--- src/rtl/rom_scan_ctrl_if.sv ---
// rom_scan_ctrl_if
// Bundles the ROM read port and the pixel-pair stream of rom_scan_ctrl.
//   rom_en    : ROM read enable, one read per high cycle
//   rom_addr  : ROM byte address
//   rom_data  : ROM output, [15:8] byte at addr, [7:0] byte at addr+1
//   pix_valid : pixel pair valid
//   pix_ready : downstream accepts the pair
//   pix_data  : pixel pair, [15:8] left, [7:0] right
//   pix_sof   : first pair of the frame
//   pix_eol   : last pair of a row
//   pix_eof   : last pair of the frame
// master = the controller, slave = ROM plus downstream consumer.
interface rom_scan_ctrl_if #(
    parameter int ADDR_W = 19
);
    logic              rom_en;
    logic [ADDR_W-1:0] rom_addr;
    logic [31:0]       rom_data;
    logic              pix_valid;
    logic              pix_ready;
    logic [15:0]       pix_data;
    logic              pix_sof;
    logic              pix_eol;
    logic              pix_eof;

    modport master (
        output rom_en, rom_addr, pix_valid, pix_data, pix_sof, pix_eol, pix_eof,
        input  rom_data, pix_ready
    );

    modport slave (
        input  rom_en, rom_addr, pix_valid, pix_data, pix_sof, pix_eol, pix_eof,
        output rom_data, pix_ready
    );
endinterface

--- src/rtl/rom_scan_ctrl.sv ---
// rom_scan_ctrl
// Walks the image ROM in address order, two pixels per read, and streams the
// pairs over a valid/ready port with sof/eol/eof markers. A 2-entry skid FIFO
// covers the one-cycle ROM latency so backpressure never loses a read.
// Ports:
//   clk   : clock, rising edge
//   rst   : asynchronous active-high reset
//   start : begin a frame scan (sampled in IDLE only)
//   abort : cancel a scan in progress
//   busy  : high while scanning
//   done  : one-cycle pulse after the last pair is accepted
//   bus   : ROM read port and pixel stream (master side)
//
// state  | meaning
// IDLE   | waiting for start
// SCAN   | issuing reads and streaming pairs
// FINISH | one-cycle done pulse after the eof pair
module rom_scan_ctrl #(
    parameter int IMG_W     = 640,
    parameter int IMG_H     = 320,
    parameter int ADDR_W    = 19,
    parameter int BASE_ADDR = 0
) (
    input  logic            clk,
    input  logic            rst,
    input  logic            start,
    input  logic            abort,
    output logic            busy,
    output logic            done,
    rom_scan_ctrl_if.master bus
);

    localparam int N_READS   = IMG_W * IMG_H / 2;
    localparam int RD_W      = $clog2(N_READS + 1);
    localparam int PAIRS_ROW = IMG_W / 2;
    localparam int COL_W     = (PAIRS_ROW > 1) ? $clog2(PAIRS_ROW) : 1;
    localparam int ROW_W     = (IMG_H > 1) ? $clog2(IMG_H) : 1;

    localparam logic [RD_W-1:0]   RD_TOTAL = RD_W'(N_READS);
    localparam logic [COL_W-1:0]  COL_LAST = COL_W'(PAIRS_ROW - 1);
    localparam logic [ROW_W-1:0]  ROW_LAST = ROW_W'(IMG_H - 1);
    localparam logic [ADDR_W-1:0] ADDR0    = ADDR_W'(BASE_ADDR);

    typedef enum logic [1:0] {
        S_IDLE,
        S_SCAN,
        S_FINISH
    } state_t;

    state_t            state, state_nxt;
    logic [ADDR_W-1:0] addr_q;
    logic [RD_W-1:0]   rd_left;
    logic              inflight;
    logic [1:0]        occ;
    logic [15:0]       fifo_0, fifo_1;
    logic [COL_W-1:0]  col;
    logic [ROW_W-1:0]  row;

    logic              pop, push, issue;
    logic [2:0]        pending;
    logic              unused_rom_hi;

    assign unused_rom_hi = ^bus.rom_data[31:16];

    // Output side
    assign bus.pix_valid = (occ != 2'd0);
    assign bus.pix_data  = bus.pix_valid ? fifo_0 : 16'h0000;
    assign bus.pix_sof   = bus.pix_valid && (row == '0) && (col == '0);
    assign bus.pix_eol   = bus.pix_valid && (col == COL_LAST);
    assign bus.pix_eof   = bus.pix_eol && (row == ROW_LAST);

    assign pop = bus.pix_valid & bus.pix_ready;

    // Reads already committed (queued + on the ROM) minus the one leaving now.
    // Never negative: pop implies occ >= 1.
    assign pending = {1'b0, occ} + {2'b00, inflight} - {2'b00, pop};

    assign issue = (state == S_SCAN) && !abort && (rd_left != '0) && (pending < 3'd2);
    assign push  = (state == S_SCAN) && !abort && inflight;

    assign bus.rom_en   = issue;
    assign bus.rom_addr = addr_q;

    always_ff @(posedge clk or posedge rst) begin
        if (rst) begin
            state <= S_IDLE;
        end else begin
            state <= state_nxt;
        end
    end

    always_comb begin
        state_nxt = state;
        busy      = 1'b0;
        done      = 1'b0;
        case (state)
            S_IDLE: begin
                if (start) begin
                    state_nxt = S_SCAN;
                end
            end
            S_SCAN: begin
                busy = 1'b1;
                if (abort) begin
                    state_nxt = S_IDLE;
                end else if (pop && bus.pix_eof) begin
                    state_nxt = S_FINISH;
                end
            end
            S_FINISH: begin
                done      = 1'b1;
                state_nxt = S_IDLE;
            end
            default: begin
                state_nxt = S_IDLE;
            end
        endcase
    end

    always_ff @(posedge clk or posedge rst) begin
        if (rst) begin
            addr_q   <= ADDR0;
            rd_left  <= '0;
            inflight <= 1'b0;
            occ      <= 2'd0;
            fifo_0   <= 16'h0000;
            fifo_1   <= 16'h0000;
            col      <= '0;
            row      <= '0;
        end else begin
            inflight <= issue;
            if (state == S_IDLE && start) begin
                addr_q  <= ADDR0;
                rd_left <= RD_TOTAL;
                occ     <= 2'd0;
                col     <= '0;
                row     <= '0;
            end else if (state == S_SCAN && abort) begin
                // Queued pairs are dropped; the read on the ROM is ignored
                // because inflight is not used outside SCAN.
                occ <= 2'd0;
            end else if (state == S_SCAN) begin
                if (issue) begin
                    addr_q  <= addr_q + ADDR_W'(2);
                    rd_left <= rd_left - RD_W'(1);
                end

                case ({push, pop})
                    2'b10: begin
                        if (occ == 2'd0) begin
                            fifo_0 <= bus.rom_data[15:0];
                        end else begin
                            fifo_1 <= bus.rom_data[15:0];
                        end
                        occ <= occ + 2'd1;
                    end
                    2'b01: begin
                        fifo_0 <= fifo_1;
                        occ    <= occ - 2'd1;
                    end
                    2'b11: begin
                        if (occ == 2'd1) begin
                            fifo_0 <= bus.rom_data[15:0];
                        end else begin
                            fifo_0 <= fifo_1;
                            fifo_1 <= bus.rom_data[15:0];
                        end
                    end
                    default: begin
                    end
                endcase

                if (pop) begin
                    if (col == COL_LAST) begin
                        col <= '0;
                        row <= (row == ROW_LAST) ? '0 : row + ROW_W'(1);
                    end else begin
                        col <= col + COL_W'(1);
                    end
                end
            end
        end
    end

endmodule

--- src/flat_wrapper.sv ---
// flat-port wrapper written by rule: the top's interface ports become plain ports
module rom_scan_ctrl_flat 
#(
    parameter int IMG_W     = 640,
    parameter int IMG_H     = 320,
    parameter int ADDR_W    = 19,
    parameter int BASE_ADDR = 0
)
  (clk, rst, start, abort, busy, done, bus_rom_en, bus_rom_addr, bus_pix_valid, bus_pix_data, bus_pix_sof, bus_pix_eol, bus_pix_eof, bus_rom_data, bus_pix_ready);
  rom_scan_ctrl_if #(.ADDR_W(ADDR_W)) bus_i ();
  input  logic clk;
  input  logic rst;
  input  logic start;
  input  logic abort;
  output logic busy;
  output logic done;
  output wire logic [$bits(bus_i.rom_en)-1:0] bus_rom_en;
  output wire logic [$bits(bus_i.rom_addr)-1:0] bus_rom_addr;
  output wire logic [$bits(bus_i.pix_valid)-1:0] bus_pix_valid;
  output wire logic [$bits(bus_i.pix_data)-1:0] bus_pix_data;
  output wire logic [$bits(bus_i.pix_sof)-1:0] bus_pix_sof;
  output wire logic [$bits(bus_i.pix_eol)-1:0] bus_pix_eol;
  output wire logic [$bits(bus_i.pix_eof)-1:0] bus_pix_eof;
  input wire logic [$bits(bus_i.rom_data)-1:0] bus_rom_data;
  input wire logic [$bits(bus_i.pix_ready)-1:0] bus_pix_ready;
  assign bus_rom_en = bus_i.rom_en;
  assign bus_rom_addr = bus_i.rom_addr;
  assign bus_pix_valid = bus_i.pix_valid;
  assign bus_pix_data = bus_i.pix_data;
  assign bus_pix_sof = bus_i.pix_sof;
  assign bus_pix_eol = bus_i.pix_eol;
  assign bus_pix_eof = bus_i.pix_eof;
  assign bus_i.rom_data = bus_rom_data;
  assign bus_i.pix_ready = bus_pix_ready;
  rom_scan_ctrl #(.IMG_W(IMG_W), .IMG_H(IMG_H), .ADDR_W(ADDR_W), .BASE_ADDR(BASE_ADDR)) u_core (.clk(clk), .rst(rst), .start(start), .abort(abort), .busy(busy), .done(done), .bus(bus_i));
endmodule
--- config.mk ---
export PLATFORM = ihp-sg13g2
export DESIGN_NAME = rom_scan_ctrl_flat
export DESIGN_NICKNAME = d
export VERILOG_FILES = /design/src/rtl/rom_scan_ctrl_if.sv /design/src/rtl/rom_scan_ctrl.sv /design/src/flat_wrapper.sv
export SDC_FILE = /design/constraint.sdc
export NUM_CORES = 1
export LEC_CHECK = 0
export BUFFER_PORTS_ARGS = -buffer_cell sg13g2_buf_2
export CORE_MARGIN = 17
export CORE_UTILIZATION = 25
export CTS_CLUSTER_DIAMETER = 30
export CTS_CLUSTER_SIZE = 6
export DETAILED_ROUTE_END_ITERATION = 8
export SYNTH_ARGS = -nofsm -noshare
export SYNTH_HDL_FRONTEND = slang
export SYNTH_SLANG_ARGS = --single-unit
export TNS_END_PERCENT = 50
--- constraint.sdc ---
create_clock -name clk -period 2.71 [get_ports clk]
set_input_delay 0 -clock clk [delete_from_list [all_inputs] [get_ports clk]]
set_output_delay 0 -clock clk [all_outputs]
set_load 0.02 [all_outputs]
After elaboration in Yosys (flattened, before gate mapping)
Cells that the tools add are included.

Output and inout port bits: 42. Bits in read-only memories: 0. Input port bits: 37. Flip-flop bits (word level): 91. Memory bits (writable): 0. Bits in latches: 0. Logic and storage cells: 104. Memories kept: 0.

Reduce and logical (&&, ||, !) cells: 33. $lt $le $gt $ge: 1. Shifts and indexed selects: 0. Bitwise operators: 3. Equal/unequal tests: 14. Divide/modulo/power cells: 0. Multiply operators: 0. Mux-type cells: 36. Add/sub/neg operators: 8.

Operators with widths (number): $mux 9 (11); $mux 16 (5); $mux 19 (4); $mux 17 (4); $pmux 16 s3 (1); $pmux 16 s2 (1); $add 19x2->19 const B (1); $add 9x1->9 const B (2); $eq 9x9->1 const B (2); $logic_not 9->1 (2); $reduce_bool 17->1 (1); $sub 17x1->17 const B (1); $mux 2 (6); $reduce_bool 2->1 (6); $logic_and 1x1->1 (11); $pmux 2 s2 (2); $eq 2x1->1 const B (3); $eq 2x2->1 const B (3); $ne 2x2->1 const B (3); $reduce_and 3->1 (2); $reduce_and 6->1 (1); $reduce_bool 3->1 (2); $reduce_and 5->1 (1); $logic_not 2->1 (2); other kinds (14) (18).

Depth between registers and ports, before layout
Gate-level depths: netlist of the first run.

Depth after elaboration: 9. Depth in mapped cells: 10.

Worst setup path before layout of the first run
Ideal clock, no wire load.

Path kind: register to register. Start point: register u_core.addr_q[3] (netlist: u_core.bus.rom_addr[3]). End point: register u_core.addr_q[18] (netlist: u_core.bus.rom_addr[18]). Buffers on the path: 1. Period minus slack after synthesis: 1292 ps. Required time: 2586 ps. Stages on the path, launching flop included: 8. Data arrival time: 1168 ps. Path slack: 1418 ps. Library setup time: 124 ps. Cell sequence: dfrbpq_1 nand4_1 buf_2 nor3_2 nand4_1 nor4_1 xnor2_1 nor2_1.

Longest elaborated chain between the ends: 5.

RTL lines: start, declared (line rom_scan_ctrl.sv:51) `logic [ADDR_W-1:0] addr_q;`; start signal, assigned (line rom_scan_ctrl.sv:144) `addr_q <= addr_q + ADDR_W'(2);`; $add 19x2->19 (line rom_scan_ctrl.sv:144); $mux 19 (line rom_scan_ctrl.sv:143) `if (issue) begin`; $mux 19 (line rom_scan_ctrl.sv:142) `end else if (state == S_SCAN) begin`; $mux 19 (line rom_scan_ctrl.sv:138) `end else if (state == S_SCAN && abort) begin`; $mux 19 (line rom_scan_ctrl.sv:132) `if (state == S_IDLE && start) begin`.

No other way between the ends. The select of a mux whose other input is x is not followed. A chain may end at the register's enable or synchronous reset.

Worst setup path after layout of the first run
Start point: register u_core.state[1]. End point: output port bus_rom_en.

Longest elaborated chain between the ends: 4.

RTL lines: start, declared (line rom_scan_ctrl.sv:50) `state_t state, state_nxt;`; start signal, assigned (line rom_scan_ctrl.sv:88) `state <= state_nxt;`; $eq 2x1->1 (line rom_scan_ctrl.sv:78) `assign issue = (state == S_SCAN) && !abort && (rd_left != '0) && (pending < 3'd2);`; $logic_and 1x1->1 (3 in a row) (line rom_scan_ctrl.sv:78); end, declared (line flat_wrapper.sv:17) `output wire logic [$bits(bus_i.rom_en)-1:0] bus_rom_en;`.

No other way between the ends.

==> flow_summary_export.csv, run 1 <==
group,metric,value,unit
global_routing,grt_pass1_vias,3717,
timing,drv_fanout,1,
critical_path,critical_path.startpoint,"u_core.state[1]",
logic_synthesis,syn_nets,529,
clock_tree,clockBufferDepth,2,
route,ant_nets,0,
critical_path,r2r_start,"u_core.state[1]",
floorplan,floorplan.initialDensity,25.8,%
logic_synthesis,syn-mean-instance-area,16.9,µm²
timing,drv_slew,0,
layout,diodes,0,
critical_path,arrival,1760,ps
timing,grt_setup_unrepaired,"no",
clock_tree,cts_resized,0,
global_routing,track_usage,4.14,%
place,post-place-ws,942,ps
place,port_buffers,61,
place,place_congestion,0.502,
pwr,ir_drop,3710,µV
floorplan,dieHeight,217,µm
timing,slew_headroom,84.3,%
timing,fin_hold_ws,24.5,ps
critical_path,r2r_end,"u_core.bus.rom_addr[7]",
layout,layout.nets,635,
min_path,holdCritPathClass,"in -> reg",
pwr,finalPower,3.94,mW
logic_synthesis,mappedNetlistArea,8330,µm²
floorplan,taps,0,
global_routing,grt_pass1_wl,23000,µm
min_path,hold_depth,3,
timing,clock_skew,14.1,ps
clock_tree,clkLatencyLatePin,300,ps
logic_synthesis,synth_seq_cells,90,
critical_path,cp-endpoint,"bus_rom_en",
route,routedWlPerCell,24.0,µm
layout,drive_above_1_share,14.0,%
route,drt_first_pass_iters,4,
logic_synthesis,synth_seq_area_share,52.9,%
floorplan,die_x,217,µm
critical_path,rrSetupSlack,950,ps
timing,fmaxAchievable,568,MHz
timing,period_minus_slack,1760,ps
clock_tree,clkTransAtPathRegs,30,ps
layout,stdcell_area,9950,µm²
logic_synthesis,ys_warn_count,1,
clock_tree,cts_made_buffers,17,
critical_path,cp.required,2710,ps
layout,area_delta_synth_final,19.4,%
critical_path,crit_fanout,8,
critical_path,rr_worst_depth,8,
logic_synthesis,synth-main-ff-cell,"dfrbpq_1",
logic_synthesis,netlist-cell-type-count,34,
floorplan,rows,47,
clock_tree,clock_sinks,90,
pwr,power.density,396,nW/µm²
timing,tightestPinTransition,393,ps
timing,finalHoldViolCount,0,
floorplan,fp.dieArea,46900,µm²
route,drc,0,
route,vias,3560,
clock_tree,htreeDepth,4,
route,viasPerCell,5.91,
place,post-dp-hpwl,10500,µm
timing,setup_viol,0,
timing,timing.final.crit_share,65.0,%
global_routing,grt_max_degree,17,
place,placed_area,8870,µm²
global_routing,antenna_found_initial,0,
critical_path,crit_type,"reg -> out",
logic_synthesis,syn_inst,492,
flow_run,drv_cap,0,
floorplan,coreArea,32300,µm²
pwr,leakage,1460,nW
outcome,outcome,"finished, violations left",
floorplan,io_pins,79,
global_routing,grt_overflow,0,
timing,setup_ws,949,ps
critical_path,crit_path_end_kind,"output pin",
outcome,violations,"max-fanout violations",
route,finalWirelength,14500,µm
clock_tree,root_buffer,"buf_8",
clock_tree,cts_tree,"done",
route,drt_iter0_markers,127,
critical_path,worstSetupStartpointType,"register",
timing,tns,0,ps
[cell usage after synthesis (15+ instances only)]
cell	instances	share of area, %
nor4_1	18	2.4
nor3_1	19	2.1
inv_1	32	2.1
a21oi_1	26	2.8
a22oi_1	18	2.3
xnor2_1	31	5.4
nand2_1	39	3.4
buf_1	16	1.4
dfrbpq_1	90	53
nor2_1	69	6.0
o21ai_1	15	1.6
mux2_1	19	4.1
[through the flow]
stage	util, %	instances
after floorplan	-	492
final	30.8	602
after detailed placement	27.5	561
after CTS	30.8	602
after global routing	30.8	602
after global placement	27.5	561
[report_power, final]
| group | internal, mW | switching, mW |
|---|---|---|
| Sequential | 2.10 | 0.0730 |
| Combinational | 0.206 | 0.261 |
| Clock | 0.890 | 0.409 |
| Total | 3.19 | 0.744 |
[how the worst min path moves through the flow]
stage	start	slack, ps	to
finish	start	20	u_core.rd_left[13]
detailed placement	abort	160	u_core.state[1]
global placement	abort	160	u_core.state[1]
global route	start	40	u_core.rd_left[13]
floorplan	abort	60	u_core.state[1]
CTS	bus_pix_ready	20	u_core.state[0]
[registers in the layout, summed over array words and instances (netlist names)]
register and cells:
u_core.row 9, u_core.occ 2, u_core.col 9, u_core.bus.rom_addr 18, u_core.fifo_0 16, u_core.rd_left 17, u_core.state 2, u_core.fifo_1 16
u_core.inflight 1
[cell families after synthesis]
group | count (synthesis) | synth area share (%)
other cells | 1 | 0.0871
simple gates | 213 | 22.6
flops | 90 | 52.9
mux | 20 | 4.38
buf+inv | 68 | 6.08
compound gates | 61 | 7.11
xor+xnor | 39 | 6.79
[per-layer routing]
layer   share of wire [%]  track usage, %  wire [µm]
Metal2                 51            9.56       7400
Metal3                 48            7.22       6980
Metal4               0.57               0         82
Metal5                  0               0          0
[placed cells by master, fill, tap and decap left out, drive strengths merged, types with 18 or more instances in the layout]
master       netlist  routed
buf               35     121
mux2              20      20
a22oi             18      18
nor2              71      71
nor3              20      20
inv               33      39
dfrbpq            90      90
dlygate4sd3        0      18
nand2             39      39
a21oi             26      26
xnor2             31      31
nor4              19      19
[layout make-up]
| cell class | instances | area [µm²] |
|---|---|---|
| Clock buffer | 17 | 749 |
| Tie cell | 1 | 7.26 |
| Multi-Input combinational cell | 333 | 3410 |
| Timing Repair Buffer | 122 | 1160 |
| Sequential cell | 90 | 4410 |
| Clock inverter | 6 | 32.7 |
| Inverter | 33 | 181 |
| Fill cell | 2109 | 22400 |
[worst max-delay path: stages (launching register included)]
cell and delay (ps):
dfrbpq_1 180, nand2b_1 210, nor2_1 190, nand3_1 340, buf_1 170, nor2_1 210
buf_2 170
[timing repair]
| action | in CTS | in global routing |
|---|---|---|
| setup buffers | 0 | 0 |
| hold buffers | 18 | 0 |
| hold endpoints to repair | 36 | 0 |
Note: power is estimated with default switching activity, not from simulation.
==> run 2, diff against run 1 <==
==> constraint.sdc (replaced) <==
create_clock -name clk -period 1.4 [get_ports clk]
set_input_delay 0 -clock clk [delete_from_list [all_inputs] [get_ports clk]]
set_output_delay 0 -clock clk [all_outputs]
set_load 0.02 [all_outputs]
==> flow_summary_export.csv, run 2 (synthesized netlist as in run 1, its figures left out) <==
group,metric,value,unit
pwr,swShare,18.9,%
route,drc,0,
pwr,finalPower,7.68,mW
layout,layout.nets,670,
min_path,holdCritPathClass,"in -> reg",
timing,tightestPinTransition,256,ps
route,finalWirelength,14600,µm
pwr,combPwrFrac,12.8,%
route,ant_nets,0,
global_routing,grt_pass1_vias,3885,
clock_tree,cts_tree,"done",
min_path,hold_depth,3,
flow_run,drv_cap,0,
critical_path,cp.required,1570,ps
timing,grt_setup_unrepaired,"yes",
clock_tree,clock_sinks,90,
floorplan,dieHeight,217,µm
critical_path,crit_path_end_kind,"register",
timing,slew_headroom,89.8,%
critical_path,arrival,1470,ps
critical_path,path_cells,"or3_1 -> or3_1 -> nor3_2 -> buf_4 -> buf_2 -> nor4_1 -> xnor2_1 -> nor2_1",
critical_path,crit_fanout,8,
clock_tree,htreeDepth,4,
timing,clock_skew,9.38,ps
critical_path,slowest_delay,190,ps
floorplan,rows,47,
critical_path,crit_slowest_cell,"dfrbpq_1",
place,placed_area,9140,µm²
pwr,leakage,1440,nW
floorplan,fp.dieArea,46900,µm²
timing,drv_fanout,1,
layout,drive_above_1_share,16.8,%
route,vias,3630,
place,port_buffers,61,
place,place_congestion,0.503,
timing,setup_viol,0,
clock_tree,clkLatencyLatePin,300,ps
layout,final_cell_mix,"dfrbpq_1 (90), buf_2 (72), nor2_1 (66), buf_1 (64), nand2_1 (38)",
layout,final_cells,637,
global_routing,track_usage,4.25,%
clock_tree,root_buffer,"buf_8",
pwr,p_switching,1.45,mW
floorplan,io_pins,79,
pwr,power.density,746,nW/µm²
layout,largest_reg_flops,18,
layout,area_delta_synth_final,23.6,%
pwr,p_clk_share,32.7,%
route,routedWlPerCell,23.0,µm
floorplan,coreArea,32300,µm²
pwr,seqPwrFrac,54.5,%
route,drt_first_pass_iters,4,
route,viasPerCell,5.70,
place,post-dp-hpwl,11100,µm
timing,timing.final.crit_share,92.7,%
timing,tns,0,ps
floorplan,die_x,217,µm
global_routing,antenna_found_initial,0,
timing,drv_slew,0,
timing,period_minus_slack,1300,ps
pwr,ir_drop,9350,µV
floorplan,floorplan.initialDensity,25.8,%
outcome,violations,"max-fanout violations",
floorplan,taps,0,
global_routing,grt_pass1_wl,23700,µm
timing,finalHoldViolCount,0,
clock_tree,clkTransAtPathRegs,30,ps
critical_path,crit_type,"reg -> reg",
global_routing,grt_max_degree,17,
global_routing,grt_overflow,0,
clock_tree,clockBufferDepth,2,
critical_path,cp_common_cell,"or3_1",
outcome,outcome,"finished, violations left",
route,drt_iter0_markers,150,
timing,fmaxAchievable,771,MHz
layout,mostFrequentLayoutCell,"dfrbpq_1",
layout,stdcell_area,10300,µm²
place,placed_cells_incl_taps,592,
layout,diodes,0,
critical_path,worstSetupStartpointType,"register",
clock_tree,cts_made_buffers,17,
pwr,intPower,6.23,mW
critical_path,rr_worst_depth,8,
[run 2: cell count changes in the layout (fill, tap and decap cells not counted), sizes merged]
| cell | delta |
|---|---|
| buf | +35 |
[run 2: stage by stage]
step	hold WS [ps]	worst slack [ps]	utilization (%)
after floorplan	58.7	108	-
after global placement	158	78.2	28.3
after detailed placement	168	17.7	28.3
after CTS	27.9	13.8	31.6
after global routing	54.6	-44.0	31.9
final	42.3	102	31.9
[run 2: power groups by stage]
stage | Sequential, mW | Combinational [mW] | Clock, mW
final | 4.19 | 0.986 | 2.51
after global routing | 4.22 | 1.11 | 2.64
after CTS | 4.19 | 0.975 | 2.56
after detailed placement | 4.21 | 0.937 | 0
after global placement | 4.21 | 0.925 | 0
after floorplan | 4.21 | 0.661 | 0
[run 2: per-layer routing]
metal / vias up / wire, µm / track usage [%]
Metal1: 2014 / - / -
Metal2: 1584 / 7410 / 9.64
Metal3: 32 / 7120 / 7.55
Metal4: 0 / 124 / 0
Metal5: - / 0 / 0
[run 2: cell type report]
class	instances	area, µm²
Timing Repair Buffer	157	1460
Inverter	33	183
Clock inverter	6	32.7
Clock buffer	17	749
Sequential cell	90	4410
Multi-Input combinational cell	333	3450
Tie cell	1	7.26
Fill cell	2089	22000
[run 2: critical path, delay by kind of cell (launching register included)]
kind                      cells  cell delay [ps]
and+or+nand+nor               5              610
buffers and inverters         2              270
xor gates and xnor gates      1              100
DFF                           1              190
[run 2: worst paths after layout]
| check | from | to | slack [ps] |
|---|---|---|---|
| worst max-delay path | u_core.rd_left[4] | u_core.bus.rom_addr[6] | 100 |
| worst min-delay path | start | u_core.col[5] | 40 |
| worst max register to register | u_core.rd_left[4] | u_core.bus.rom_addr[6] | 100 |
| worst min register to register | u_core.fifo_0[15] | u_core.fifo_0[15] | 300 |
| max in group asynchronous | rst | u_core.rd_left[0] | 900 |
| min in group asynchronous | rst | u_core.occ[0] | 130 |
[run 2: timing repair]
action / 4_1_cts / 5_1_grt
setup buffers: 0 / 4
cloned: 0 / 0
hold buffers: 18 / 0
setup endpoints to repair: 2 / 31
resized for setup: 2 / 10
pin swaps: 0 / 2
hold endpoints to repair: 36 / 0
==> run 3, diff against run 2 <==
--- a/config.mk
+++ b/config.mk
@@ -11,6 +11,7 @@
 export CTS_CLUSTER_DIAMETER = 30
 export CTS_CLUSTER_SIZE = 6
 export DETAILED_ROUTE_END_ITERATION = 8
+export MAX_ROUTING_LAYER = Metal4
 export SYNTH_ARGS = -nofsm -noshare
 export SYNTH_HDL_FRONTEND = slang
 export SYNTH_SLANG_ARGS = --single-unit
==> flow_summary_export.csv, run 3 (synthesized netlist as in run 1, its figures left out) <==
group,metric,value,unit
layout,diodes,0,
clock_tree,clkTransAtPathRegs,30,ps
route,finalWirelength,14600,µm
place,placed_area,9140,µm²
place,place_congestion,0.624,
outcome,outcome,"finished, violations left",
place,port_buffers,61,
critical_path,rr_worst_depth,8,
layout,largest_reg_flops,18,
global_routing,antenna_found_initial,0,
timing,slew_headroom,89.8,%
timing,tightestPinTransition,256,ps
pwr,ir_drop,9370,µV
timing,setup_viol,0,
route,drc,0,
layout,area_delta_synth_final,23.7,%
timing,drv_fanout,1,
layout,stdcell_area,10300,µm²
floorplan,floorplan.initialDensity,25.8,%
place,post-place-ws,17.7,ps
timing,fmaxAchievable,769,MHz
critical_path,slowest_delay,220,ps
route,vias,3646,
critical_path,arrival,1480,ps
route,ant_nets,0,
clock_tree,clockBufferDepth,2,
pwr,leakage,1440,nW
critical_path,crit_fanout,8,
layout,mostFrequentLayoutCell,"dfrbpq_1",
floorplan,dieHeight,217,µm
min_path,holdCritPathClass,"in -> reg",
floorplan,die_x,217,µm
timing,setup_ws,100,ps
timing,grt_setup_unrepaired,"yes",
layout,final_cell_mix,"dfrbpq_1 (90), buf_2 (74), nor2_1 (66), buf_1 (62), nand2_1 (38)",
flow_run,drv_cap,0,
min_path,hold_depth,3,
clock_tree,clkLatencyLatePin,300,ps
outcome,violations,"max-fanout violations",
clock_tree,root_buffer,"buf_8",
layout,multiInputGateArea,3450,µm²
layout,drive_above_1_share,17.1,%
global_routing,grt_pass1_vias,3899,
route,viasPerCell,5.72,
route,routedWlPerCell,23.0,µm
place,post-dp-hpwl,11100,µm
route,drt_iter0_markers,168,
critical_path,crit_slowest_cell,"nor4_1",
global_routing,grt_overflow,0,
floorplan,rows,47,
layout,layout.nets,670,
floorplan,taps,0,
timing,timing.final.crit_share,92.8,%
timing,finalHoldViolCount,0,
timing,clock_skew,9.44,ps
floorplan,coreArea,32300,µm²
global_routing,grt_pass1_wl,23800,µm
critical_path,crit_path_end_kind,"register",
timing,drv_slew,0,
timing,period_minus_slack,1300,ps
critical_path,path_cells,"nand2b_1 -> nor2_1 -> nand3_1 -> buf_4 -> buf_1 -> nor4_1 -> xnor2_1 -> nor2_1",
global_routing,grt_max_degree,17,
critical_path,cp_common_cell,"nor2_1",
layout,register_area,4410,µm²
clock_tree,clock_sinks,90,
critical_path,worstSetupStartpointType,"register",
clock_tree,htreeDepth,4,
critical_path,crit_type,"reg -> reg",
clock_tree,cts_made_buffers,17,
global_routing,track_usage,5.89,%
layout,fillers,2088,
pwr,power.density,745,nW/µm²
clock_tree,cts_tree,"done",
floorplan,fp.dieArea,46900,µm²
route,drt_first_pass_iters,4,
floorplan,io_pins,79,
critical_path,cp.required,1580,ps
## run 3: metrics by stage
step                cells  hold WS, ps  power, mW  utilization, %  TNS (ps)
floorplan             492         58.7       4.87               -         0
global placement      592          158       5.13            28.3         0
detailed placement    592          168       5.15            28.3         0
CTS                   633         27.9       7.72            31.6         0
global route          637         54.6       7.98            31.9      -134
finish                637         42.7       7.68            31.9         0
## run 3: final cells by class
class,instances,share of cell area [%]
inverter,33,1.78
tie,1,0.0704
clock buffer,17,7.27
sequential,90,42.8
multi-input combinational,333,33.5
clock inverter,6,0.317
timing repair buffer,157,14.2
## run 3: path summary, 6_finish.rpt
path | slack [ps] | from | endpoint
max in group asynchronous | 920 | rst | u_core.rd_left[0]
min | 40 | start | u_core.col[5]
max | 100 | u_core.state[1] | u_core.bus.rom_addr[18]
min in group asynchronous | 130 | rst | u_core.occ[0]
max reg2reg | 100 | u_core.state[1] | u_core.bus.rom_addr[18]
min reg2reg | 300 | u_core.fifo_0[15] | u_core.fifo_0[15]
## run 3: per-layer routing
| metal | up-vias | routed length [µm] | share of wire (%) | track usage, % |
|---|---|---|---|---|
| Metal4 | 0 | 147 | 1.0 | 0 |
| Metal5 | - | 0 | 0 | - |
| Metal2 | 1596 | 7370 | 50 | 9.64 |
| Metal1 | 2014 | - | - | - |
| Metal3 | 36 | 7120 | 49 | 7.55 |
## run 3: power breakdown
| part | switching, mW | internal (mW) | total (mW) |
|---|---|---|---|
| sequential | 0.127 | 4.06 | 4.19 |
| clock | 0.781 | 1.72 | 2.50 |
| combinational | 0.540 | 0.447 | 0.986 |
| total | 1.45 | 6.23 | 7.68 |
## run 3: repair_timing
| action | 4_1_cts | 5_1_grt |
|---|---|---|
| setup buffers | 0 | 4 |
| hold buffers | 18 | 0 |
| resized for setup | 2 | 12 |
| hold endpoints to repair | 36 | 0 |
| pin swaps | 0 | 2 |
| endpoints found under the setup margin | 2 | 31 |
## run 3: critical path, delay by kind of cell (launching register included)
| family | cells | cell delay (ps) |
|---|---|---|
| buffers and inverters | 2 | 240 |
| AND/OR/NAND/NOR | 5 | 630 |
| XOR/XNOR | 1 | 130 |
| flip-flops | 1 | 180 |
